==> src/rtl/uart_rx_cmd_if.sv <==
// Serial-line and command-strobe bundle between the rx pin side and the
// control unit. The slave modport is the receiver/decoder.
interface uart_rx_cmd_if;
  logic       rx;
  logic [7:0] rx_data;
  logic       rx_done;
  logic       frame_err;
  logic [7:0] cmd_pulse;
  logic       cmd_unknown;

  modport slave (
    input  rx,
    output rx_data, rx_done, frame_err, cmd_pulse, cmd_unknown
  );

  modport master (
    output rx,
    input  rx_data, rx_done, frame_err, cmd_pulse, cmd_unknown
  );
endinterface

==> src/rtl/uart_rx_cmd.sv <==
// 8N1 UART receiver with 16x oversampling, followed by a registered decoder
// that maps ASCII command bytes onto one-hot, one-cycle command pulses.
module uart_rx_cmd #(
  parameter int unsigned CLK_FREQ = 100_000_000,
  parameter int unsigned BAUD     = 9600,
  parameter int unsigned OVS      = 16
) (
  input  logic          clk,
  input  logic          rst,
  uart_rx_cmd_if.slave  bus
);

  localparam int unsigned DIV = CLK_FREQ / (BAUD * OVS);
  localparam int unsigned DW  = (DIV > 1) ? $clog2(DIV) : 1;
  localparam int unsigned TW  = (OVS > 1) ? $clog2(OVS) : 1;
  localparam logic [DW-1:0] DIV_LAST = DW'(DIV - 1);
  localparam logic [TW-1:0] TICK_MID = TW'(OVS / 2 - 1);
  localparam logic [TW-1:0] TICK_END = TW'(OVS - 1);

  typedef enum logic [2:0] {IDLE, START, DATA, STOP, WAIT_HIGH} state_e;

  state_e        state_q, state_d;
  logic [1:0]    sync_q;
  logic [DW-1:0] div_q, div_d;
  logic [TW-1:0] tick_cnt_q, tick_cnt_d;
  logic [2:0]    bit_idx_q, bit_idx_d;
  logic [7:0]    shift_q, shift_d;
  logic [7:0]    rx_data_q, rx_data_d;
  logic          rx_done_q, rx_done_d;
  logic          frame_err_q, frame_err_d;
  logic [7:0]    cmd_q, cmd_d;
  logic          unknown_q, unknown_d;
  logic          rx_s;
  logic          tick;

  assign rx_s = sync_q[1];

  always_comb begin
    state_d     = state_q;
    div_d       = div_q;
    tick_cnt_d  = tick_cnt_q;
    bit_idx_d   = bit_idx_q;
    shift_d     = shift_q;
    rx_data_d   = rx_data_q;
    rx_done_d   = 1'b0;
    frame_err_d = 1'b0;
    tick        = 1'b0;

    // Divider is parked at zero whenever no frame is in progress.
    if (state_q == IDLE || state_q == WAIT_HIGH) begin
      div_d = '0;
    end else if (div_q == DIV_LAST) begin
      div_d = '0;
      tick  = 1'b1;
    end else begin
      div_d = div_q + 1'b1;
    end

    case (state_q)
      IDLE: begin
        if (!rx_s) begin
          state_d    = START;
          tick_cnt_d = '0;
          bit_idx_d  = '0;
        end
      end
      START: begin
        if (tick) begin
          if (tick_cnt_q == TICK_MID) begin
            tick_cnt_d = '0;
            bit_idx_d  = '0;
            state_d    = rx_s ? IDLE : DATA;
          end else begin
            tick_cnt_d = tick_cnt_q + 1'b1;
          end
        end
      end
      DATA: begin
        if (tick) begin
          if (tick_cnt_q == TICK_END) begin
            tick_cnt_d         = '0;
            shift_d[bit_idx_q] = rx_s;
            if (bit_idx_q == 3'd7) state_d = STOP;
            else                   bit_idx_d = bit_idx_q + 3'd1;
          end else begin
            tick_cnt_d = tick_cnt_q + 1'b1;
          end
        end
      end
      STOP: begin
        if (tick) begin
          if (tick_cnt_q == TICK_END) begin
            tick_cnt_d = '0;
            if (rx_s) begin
              rx_data_d = shift_q;
              rx_done_d = 1'b1;
              state_d   = IDLE;
            end else begin
              frame_err_d = 1'b1;
              state_d     = WAIT_HIGH;
            end
          end else begin
            tick_cnt_d = tick_cnt_q + 1'b1;
          end
        end
      end
      WAIT_HIGH: begin
        if (rx_s) state_d = IDLE;
      end
      default: state_d = IDLE;
    endcase
  end

  always_comb begin
    cmd_d     = '0;
    unknown_d = 1'b0;
    if (rx_done_q) begin
      case (rx_data_q)
        8'h72:   cmd_d = 8'h01;
        8'h63:   cmd_d = 8'h02;
        8'h48:   cmd_d = 8'h04;
        8'h4D:   cmd_d = 8'h08;
        8'h53:   cmd_d = 8'h10;
        8'h73:   cmd_d = 8'h20;
        8'h6D:   cmd_d = 8'h40;
        8'h4C:   cmd_d = 8'h80;
        default: unknown_d = 1'b1;
      endcase
    end
  end

  always_ff @(posedge clk) begin
    if (rst) begin
      sync_q      <= '1;
      state_q     <= IDLE;
      div_q       <= '0;
      tick_cnt_q  <= '0;
      bit_idx_q   <= '0;
      shift_q     <= '0;
      rx_data_q   <= '0;
      rx_done_q   <= 1'b0;
      frame_err_q <= 1'b0;
      cmd_q       <= '0;
      unknown_q   <= 1'b0;
    end else begin
      sync_q      <= {sync_q[0], bus.rx};
      state_q     <= state_d;
      div_q       <= div_d;
      tick_cnt_q  <= tick_cnt_d;
      bit_idx_q   <= bit_idx_d;
      shift_q     <= shift_d;
      rx_data_q   <= rx_data_d;
      rx_done_q   <= rx_done_d;
      frame_err_q <= frame_err_d;
      cmd_q       <= cmd_d;
      unknown_q   <= unknown_d;
    end
  end

  assign bus.rx_data     = rx_data_q;
  assign bus.rx_done     = rx_done_q;
  assign bus.frame_err   = frame_err_q;
  assign bus.cmd_pulse   = cmd_q;
  assign bus.cmd_unknown = unknown_q;

endmodule

==> src/flat_wrapper.sv <==
// flat-port wrapper written by rule: the top's interface ports become plain ports
module uart_rx_cmd_flat 
#(
  parameter int unsigned CLK_FREQ = 100_000_000,
  parameter int unsigned BAUD     = 9600,
  parameter int unsigned OVS      = 16
)
  (clk, rst, bus_rx, bus_rx_data, bus_rx_done, bus_frame_err, bus_cmd_pulse, bus_cmd_unknown);
  uart_rx_cmd_if bus_i ();
  input  logic clk;
  input  logic rst;
  input wire logic [$bits(bus_i.rx)-1:0] bus_rx;
  output wire logic [$bits(bus_i.rx_data)-1:0] bus_rx_data;
  output wire logic [$bits(bus_i.rx_done)-1:0] bus_rx_done;
  output wire logic [$bits(bus_i.frame_err)-1:0] bus_frame_err;
  output wire logic [$bits(bus_i.cmd_pulse)-1:0] bus_cmd_pulse;
  output wire logic [$bits(bus_i.cmd_unknown)-1:0] bus_cmd_unknown;
  assign bus_i.rx = bus_rx;
  assign bus_rx_data = bus_i.rx_data;
  assign bus_rx_done = bus_i.rx_done;
  assign bus_frame_err = bus_i.frame_err;
  assign bus_cmd_pulse = bus_i.cmd_pulse;
  assign bus_cmd_unknown = bus_i.cmd_unknown;
  uart_rx_cmd #(.CLK_FREQ(CLK_FREQ), .BAUD(BAUD), .OVS(OVS)) u_core (.clk(clk), .rst(rst), .bus(bus_i));
endmodule
==> config.mk <==
export PLATFORM = asap7
export DESIGN_NAME = uart_rx_cmd_flat
export DESIGN_NICKNAME = d
export VERILOG_FILES = /design/src/rtl/uart_rx_cmd_if.sv /design/src/rtl/uart_rx_cmd.sv /design/src/flat_wrapper.sv
export SDC_FILE = /design/constraint.sdc
export NUM_CORES = 1
export LEC_CHECK = 0
export BUFFER_PORTS_ARGS = -buffer_cell BUFx2_ASAP7_75t_R
export CORE_UTILIZATION = 45
export CORNER = BC
export CTS_CLUSTER_SIZE = 28
export DETAILED_ROUTE_END_ITERATION = 8
export PLACE_DENSITY = 0.62
export SKIP_LAST_GASP = 1
export SYNTH_ARGS = -nofsm -noshare
export SYNTH_HDL_FRONTEND = slang
export SYNTH_SLANG_ARGS = --single-unit
==> constraint.sdc <==
# times in ps, capacitances in fF
create_clock -name clk -period 290 [get_ports clk]
set_input_delay 58 -clock clk [delete_from_list [all_inputs] [get_ports clk]]
set_output_delay 58 -clock clk [all_outputs]
set_load 1 [all_outputs]
==> qor.yml, run 1 <==
drc: 0
synth_ff_type: "DFFHQNx1"
worstSkewPairLatency_ps: 42
die-area_sq_um: 116
outcome: "finished, final reports clean"
maxCapViolCount: 0
routed_wl_um: 544
synth-xor-area-share_pct: 0.968
rr_endpoint: "u_core.bus.rx_data[4]"
die_w_um: 10.8
setup-tns-final_ps: 0
synth_fa_ha_area_share_pct: 0.379
worstSetupStartpointType: "flip-flop"
hold_depth: 2
hold_ws_ps: 26.4
hold_violations: 0
rr_startpoint: "u_core.div_q[5]"
drt-m2-wl_um: 221
slowest_delay_ps: 62
cp-end-kind: "flip-flop"
min_delay_worst_endpoint: "u_core.sync_q[0]"
wire_per_inst_um: 1.51
avgViaCountPerCell: 6.25
synth.most_common_cell: "DFFHQNx1"
async_reset_ff_share_pct: 0
clockRootBuffer: "BUFx2"
cts_tree: "built"
clk_pin_slew_worst_paths_ps: 33
die_y_um: 10.8
netlist_instances: 277
hold_path.class: "in2reg"
grt_overflow: 0
row_count: 32
r2r_slack_ps: 63
finalCriticalPeriod_ps: 227
maxSlewHeadroom_pct: 73.2
rr_worst_depth: 6
clock_sinks: 49
yosysUniqueCellTypes: 34
p_per_area_nw_per_um2: 11400
postCtsSetupBuffers: 0
grt_pass1_wl_um: 933
final_cells: 361
yosys-top-cells-count: "DFFHQNx1, INVx1, NAND2x1, OA211x2, AO21x1"
cp_cell_sequence: "AND2x4 > AND5x2 > NAND2x2 > OR5x1 > NAND2x1 > OA211x2"
crit_family: "simple AND/OR/NAND/NOR gates"
slew_violations: 0
setup_viol: 0
syn_nets: 280
power.total_mw: 0.435
utilization_pct: 50.7
fin_crit_sh_pct: 78.2
synth_compound_area_share_pct: 17.1
wl_m3_um: 272
antenna_left: 0
syn_area_per_cell_sq_um: 0.125
nNetsFinal: 299
synth.cell_area_sq_um: 34.6
crit_buf_inv: 0
fin_skew_ps: 4.10
cts_resized: 0
ios: 22
ys_top_cells_by_area: "DFFHQNx1, NAND2x1, OA211x2"
cts_buffer_depth: 2
start_util_pct: 46.1
worst_pin_slew_ps: 85.9
dr_total_vias: 2255
p_leak_nw: 23.9
rsz0062_at_grt: "false"
dr.pass1.iters: 3
required_ps: 324
dr.first_iter.drc_count: 69
multi_input_area_sq_um: 17.3
max_freq_ghz: 4.41
grt_usage_pct: 6.26
yosys.area.top_type: "DFFHQNx1"
cts_buffers: 5
dp.cells: 353
crit_slowest_cell: "OR5x1"
critPathMaxFanout: 14
seq_area_sq_um: 14.3
synth_comb_area_leader: "simple AND/OR/NAND/NOR gates"
coreArea_sq_um: 75.1
grt_pass1_vias: 2124
synth-seq-cells: 49
hp-start: "bus_rx"
peakVddDrop_uv: 4670
synth_top_area_share_pct: 41.2
yosys.area_share.simple_pct: 31.5
critPathKind: "reg2reg"
antennaDiodeCount: 0
place_hpwl_um: 408
drive_gt1_share_pct: 27.3
hold_buffers: 0
dr_wl_m4_um: 36
routabilityCongestion: 0.526
fill_cells: 405
worstPathArrival_ps: 260
io_buffers: 21
ys_seq_area_share_pct: 41.2
area_growth_pct: 9.93
yosys_warnings: 1
cts_max_level: 2
grt_max_degree: 20
-- cell usage in the layout, fill, tap and decap left out, drive strengths merged --
cell | synthesis | routed
OR5 | 2 | 2
AOI211 | 1 | 1
XOR2 | 1 | 1
XNOR2 | 1 | 1
NOR2 | 14 | 14
AOI21 | 5 | 5
BUF | 10 | 29
AND2 | 16 | 16
AO32 | 4 | 4
AO21 | 17 | 17
NOR3 | 1 | 1
AO22 | 1 | 1
AND4 | 9 | 9
OA21 | 5 | 5
AND5 | 6 | 6
OR4 | 6 | 6
OR2 | 3 | 3
NAND2 | 30 | 30
OR3 | 12 | 12
MAJ | 1 | 1
DFFHQN | 49 | 49
OAI21 | 3 | 3
OA211 | 19 | 19
INV | 46 | 47
NAND3 | 1 | 1
AND3 | 14 | 14
-- final cells by class --
cell class                 count  area share [%]
sequential                    49            37.5
tap                           64            4.90
clock buffer                   7            2.41
timing repair buffer          22            4.25
inverter                      46            5.28
clock inverter                 1           0.191
multi-input combinational    172            45.4
-- sequential cells by signal, summed over array words and instances (netlist names) --
signal,cells
u_core.bus.frame_err,1
u_core.bus.rx_data,8
u_core.bit_idx_q,3
u_core.bus.cmd_pulse,8
u_core.bus.cmd_unknown,1
u_core.shift_q,8
u_core.div_q,10
u_core.tick_cnt_q,4
u_core.bus.rx_done,1
u_core.state_q,3
u_core.sync_q,2
-- layer usage --
metal	GRT usage, %	share of wire [%]	vias up
M1	-	-	978
M2	13.2	41	1194
M3	13.0	50	70
M6	0	0	0
M5	1.90	2.2	0
M7	0	0	-
M4	2.33	6.6	13
-- kinds of logic after synthesis --
logic type,after synthesis
xor+xnor,2
fa+ha+maj,1
compound gates,55
buf+inv,56
flops,49
simple gates,114
-- per-stage QoR --
stage	setup WS [ps]	area, sq um
after floorplan	82.9	34.6
after global placement	69.2	37.1
after detailed placement	64.8	37.1
after CTS	63.2	38.1
after global routing	57.0	38.1
final	63.2	38.1
-- how the worst max path moves through the flow --
stage                         start               endpoint  slack [ps]  cells after the start
floorplan           u_core.div_q[5]  u_core.bus.rx_data[5]          83                      8
global placement    u_core.div_q[5]  u_core.bus.rx_data[1]          69                      6
detailed placement  u_core.div_q[5]  u_core.bus.rx_data[7]          65                      6
CTS                 u_core.div_q[5]  u_core.bus.rx_data[7]          63                      6
global route        u_core.div_q[5]  u_core.bus.rx_data[3]          57                      6
finish              u_core.div_q[5]  u_core.bus.rx_data[4]          63                      6
-- report_power, final --
part	switching, mW	internal (mW)	total (mW)
logic	0.00851	0.00460	0.0131
registers	0.00164	0.254	0.256
clock network	0.0861	0.0800	0.166
total	0.0963	0.339	0.435
(Power assumes the default switching activity.)
==> run 2, diff against run 1 <==
Settings changed: PLACE_DENSITY 0.62 to 0.64.
Clock period 290 ps to 195 ps, I/O delays scaled along.
==> qor.yml, run 2 (same netlist as run 1, synthesis figures left out) <==
cp_cell_sequence: "AND2x4 > AND5x2 > BUFx3 > OA211x2 > OA21x2 > AND3x1 > OA21x2"
rr_startpoint: "u_core.div_q[5]"
path_common_cell: "OA21x2"
required_ps: 230  # -94 ps
fin_crit_sh_pct: 101  # +23 points
p_leak_nw: 30.9  # +29%
fin_skew_ps: 4.11  # +0.0152 ps
hold_depth: 2  # unchanged
crit_buf_inv: 1  # +1
nNetsFinal: 342  # +14%
setup_viol: 3  # +3
largest-register: "u_core.div_q"
drive_gt1_share_pct: 37.1  # +9.8 points
worstPathArrival_ps: 232  # -28 ps
slowest_delay_ps: 46  # -16 ps
peakVddDrop_uv: 5230  # +12%
outcome: "finished with violations"
hold_path.class: "in2reg"
coreArea_sq_um: 75.1  # unchanged
hold_buffers: 0  # unchanged
antenna_left: 0  # unchanged
die_w_um: 10.8  # unchanged
clock_sinks: 49  # unchanged
drc: 0  # unchanged
io_buffers: 21  # unchanged
antennaDiodeCount: 0  # unchanged
cts_buffers: 5  # unchanged
die-area_sq_um: 116  # unchanged
worstSkewPairLatency_ps: 43  # about the same
cts_tree: "built"
crit_slowest_cell: "DFFHQNx1"
place_hpwl_um: 453  # +11%
layout_commonest_cell: "DFFHQNx1"
min_delay_worst_endpoint: "u_core.sync_q[0]"
dr.pass1.iters: 4  # +1
rr_endpoint: "u_core.tick_cnt_q[0]"
grt_max_degree: 21  # +5.0%
rsz0062_at_grt: "true"
utilization_pct: 56.9  # +6.2 points
hp-start: "bus_rx"
violations: "setup timing"
rr_worst_depth: 7  # +1
multi_input_area_sq_um: 17.3  # about the same
dr_total_vias: 2431  # +7.8%
placed_area_sq_um: 40.6  # +9.5%
clk_pin_slew_worst_paths_ps: 35  # +2 ps
crit_family: "simple AND/OR/NAND/NOR gates"
routed_wl_um: 582  # +7.0%
grt_pass1_vias: 2360  # +11%
grt_usage_pct: 6.52  # +0.26 points
mostFrequentLayoutCells: "DFFHQNx1, INVx1, BUFx3"
clockRootBuffer: "BUFx2"
wire_per_inst_um: 1.44  # -4.4%
ios: 22  # unchanged
routabilityCongestion: 0.530  # +0.68%
avgViaCountPerCell: 6.02  # -3.7%
r2r_slack_ps: -2  # -66 ps
cp-end-kind: "flip-flop"
setup_slack_ps: -2.41  # -65.6 ps
largest_reg_flops: 10  # unchanged
p_per_area_nw_per_um2: 18300  # +60%
finalCriticalPeriod_ps: 197  # -29.4 ps
seq_area_sq_um: 14.3  # +0.10%
maxSlewHeadroom_pct: 83.9  # +11 points
grt_pass1_wl_um: 978  # +4.8%
start_util_pct: 46.1  # unchanged
stdcell_area_sq_um: 42.7  # +12%
fill_cells: 428  # +5.7%
row_count: 32  # unchanged
worstSetupStartpointType: "flip-flop"
grt_overflow: 0  # unchanged
critPathKind: "reg2reg"
cts_max_level: 2  # unchanged
cts_buffer_depth: 2  # unchanged
slew_violations: 0  # unchanged
maxCapViolCount: 0  # unchanged
die_y_um: 10.8  # unchanged
worst_pin_slew_ps: 51.4  # -34.4 ps
max_freq_ghz: 5.07  # +15%
critPathMaxFanout: 5  # -9
area_growth_pct: 23.3
dr.first_iter.drc_count: 77  # +12%
hold_violations: 0  # unchanged
run 2: metal layers:
layer  vias up  routed length, um  GRT usage [%]
M7           -                  0              0
M1        1065                  -              -
M6           0                  0              0
M3          89                308           14.6
M5           0                 10           1.75
M4          11                 37           1.90
M2        1266                225           13.2
run 2: worst max-delay path by stage:
stage	slack [ps]	startpoint	endpoint	cells past startpoint
after floorplan	-8	u_core.div_q[5]	u_core.bus.rx_data[5]	8
after global placement	-3	u_core.div_q[5]	u_core.shift_q[5]	6
after detailed placement	-5	u_core.div_q[5]	u_core.shift_q[4]	6
after CTS	-3	u_core.div_q[5]	u_core.tick_cnt_q[0]	7
after global routing	-6	u_core.div_q[5]	u_core.tick_cnt_q[0]	7
final	-2	u_core.div_q[5]	u_core.tick_cnt_q[0]	7
run 2: area by class of cell:
type | instances | share of cell area (%)
Multi-Input combinational cell | 172 | 40.5
Sequential cell | 49 | 33.5
Timing Repair Buffer | 65 | 13.0
Inverter | 46 | 4.71
Tap cell | 64 | 4.37
Clock buffer | 8 | 3.92
run 2: per-stage QoR:
step	setup WS (ps)	total power, mW	hold slack, ps	instances	setup TNS (ps)
detailed placement	-4.77	0.419	31.2	391	-19.6
CTS	-2.64	0.783	5.51	399	-5.36
global route	-6.14	0.795	3.66	404	-38.6
finish	-2.41	0.781	6.28	404	-5.00
floorplan	-8.48	0.413	30.4	277	-62.2
global placement	-2.65	0.419	30.7	391	-10.3
run 2: power by group:
group	total, mW	internal [mW]	switching, mW
registers	0.380	0.378	0.00129
clock network	0.376	0.241	0.136
logic	0.0247	0.0101	0.0146
run 2: timing repair:
| item | in CTS | in global routing |
|---|---|---|
| gates cloned | 0 | 1 |
| setup buffers | 0 | 4 |
| endpoints found under the setup margin | 9 | 15 |
| hold endpoints to repair | 0 | 0 |
| pin swaps | 1 | 5 |
| gates resized for setup | 1 | 0 |
==> run 3, diff against run 2 <==
Settings changed: CORE_UTILIZATION 45 to 28, PLACE_DENSITY 0.64 to 0.44.
==> qor.yml, run 3 (same netlist as run 1, synthesis figures left out) <==
outcome: "finished, final reports clean"
fin_skew_ps: 3.37  # -0.740 ps
slowest_delay_ps: 43  # -3 ps
critPathKind: "reg2reg"
worst_pin_slew_ps: 47.8  # -3.63 ps
start_util_pct: 29.0  # -17 points
m3_usage_pct: 9.12  # -5.4 points
pre_cts_slack_ps: -7.69  # -2.92 ps
die_w_um: 13.1  # +22%
hold_depth: 2  # unchanged
worstSkewPairLatency_ps: 45  # +2 ps
hp-start: "bus_rx"
clock_sinks: 49  # unchanged
routed_wl_um: 626  # +7.6%
p_per_area_nw_per_um2: 15800  # -13%
max_freq_ghz: 5.14  # +1.5%
placed_area_sq_um: 41.3  # +1.8%
clockRootBuffer: "BUFx4"
cts_tree: "built"
antenna_left: 0  # unchanged
wire_per_inst_um: 1.48  # +3.0%
row_count: 40  # +25%
dr.pass1.iters: 3  # -1
die_y_um: 13.1  # +22%
grt_pass1_wl_um: 1050  # +7.4%
maxSlewHeadroom_pct: 85.1  # +1.1 points
finalCriticalPeriod_ps: 194  # -2.92 ps
antennaDiodeCount: 0  # unchanged
avgViaCountPerCell: 5.75  # -4.4%
rr_startpoint: "u_core.div_q[5]"
routabilityCongestion: 0.510  # -3.7%
setup_slack_ps: 0.502  # +2.92 ps
rr_worst_depth: 7  # unchanged
largest_reg_flops: 10  # unchanged
cts_buffers: 5  # unchanged
crit_slowest_cell: "DFFHQNx1"
use_m4_pct: 1.49  # -0.41 points
grt_overflow: 0  # unchanged
grt_use_m2_pct: 10.4  # -2.8 points
hold_buffers: 0  # unchanged
hold_path.class: "in2reg"
dr.first_iter.drc_count: 36  # -53%
grt_pass1_vias: 2270  # -3.8%
grt_usage_pct: 4.65  # -1.9 points
cts_buffer_depth: 2  # unchanged
critPathMaxFanout: 5  # unchanged
coreArea_sq_um: 120  # +59%
largest-register: "u_core.div_q"
gr-max-usage-layer: "M2"
dr_total_vias: 2428  # -0.12%
io_buffers: 21  # unchanged
grt_max_degree: 23  # +9.5%
cp-end-kind: "flip-flop"
slew_violations: 0  # unchanged
setup_viol: 0  # -3
cp_cell_sequence: "AND2x4 > AND5x2 > BUFx3 > OA211x2 > OA21x2 > AND3x1 > OA21x2"
fin_crit_sh_pct: 99.7  # -1.5 points
drive_gt1_share_pct: 37.4  # +0.37 points
stdcell_area_sq_um: 42.8  # +0.24%
nNetsFinal: 344  # +0.58%
required_ps: 232  # +2 ps
min_delay_worst_endpoint: "u_core.sync_q[0]"
crit_buf_inv: 1  # unchanged
mostFrequentLayoutCells: "DFFHQNx1, INVx1, BUFx3"
peakVddDrop_uv: 7730  # +48%
die-area_sq_um: 172  # +48%
drc: 0  # unchanged
rr_endpoint: "u_core.tick_cnt_q[0]"
layout_commonest_cell: "DFFHQNx1"
clk_pin_slew_worst_paths_ps: 21  # -14 ps
p_leak_nw: 30.5  # -1.5%
r2r_slack_ps: 0.5  # +3 ps
place_hpwl_um: 487  # +7.4%
worstPathArrival_ps: 232  # about the same
cts_max_level: 2  # unchanged
power.total_mw: 0.678  # -13%
fill_cells: 586  # +37%
rsz0062_at_grt: "true"
area_growth_pct: 23.6
ios: 22  # unchanged
maxCapViolCount: 0  # unchanged
crit_family: "simple AND/OR/NAND/NOR gates"
hold_violations: 0  # unchanged
worstSetupStartpointType: "flip-flop"
path_common_cell: "OA21x2"
run 3: cell types whose count changed in the layout (fill, tap and decap cells not counted):
cell | before | now
INVx3 | 0 | 1
BUFx4 | 0 | 5
INVx5 | 0 | 1
BUFx24 | 3 | 1
BUFx2 | 27 | 21
BUFx3 | 40 | 43
run 3: where the power goes:
part	internal [mW]	switching (mW)
Clock	0.137	0.137
Sequential	0.377	0.00149
Combinational	0.0106	0.0149
Total	0.525	0.153
run 3: what timing repair did:
item,CTS,global route
setup buffers,1,3
endpoints found under the setup margin,3,11
resized for setup,1,0
pin swaps,1,7
run 3: per-layer routing:
metal | wire (um) | share of wire, %
M5 | 13 | 2.1
M3 | 306 | 49
M6 | 0 | 0
M4 | 26 | 4.2
M2 | 279 | 45
M7 | 0 | 0
run 3: cell type report:
class                           count  area, sq um  share of cell area, %
Clock inverter                      2        0.175                  0.409
Clock buffer                        6        0.948                   2.21
Multi-Input combinational cell    172         17.3                   40.4
Tap cell                           80         2.33                   5.45
Inverter                           46         2.01                   4.70
Sequential cell                    49         14.3                   33.4
Timing Repair Buffer               67         5.73                   13.4
run 3: worst max path at each step:
stage / start / to / slack (ps) / cells after the start
4_1_cts: u_core.div_q[5] / u_core.tick_cnt_q[0] / 0.3 / 7
3_5_place_dp: u_core.div_q[5] / u_core.shift_q[3] / -8 / 7
2_1_floorplan: u_core.div_q[5] / u_core.bus.rx_data[5] / -8 / 8
6_report: u_core.div_q[5] / u_core.tick_cnt_q[0] / 0.5 / 7
3_3_place_gp: u_core.div_q[5] / u_core.shift_q[3] / -5 / 7
5_1_grt: u_core.div_q[5] / u_core.tick_cnt_q[0] / -4 / 7
run 3: metrics by stage:
step / setup TNS (ps) / util, % / instances / hold WS [ps]
floorplan: -62.2 / - / 277 / 30.4
global placement: -10.4 / 34.6 / 410 / 30.8
detailed placement: -19.9 / 34.6 / 410 / 31.0
CTS: 0 / 35.6 / 419 / 4.65
global route: -6.05 / 35.8 / 422 / 3.27
finish: 0 / 35.8 / 422 / 6.21
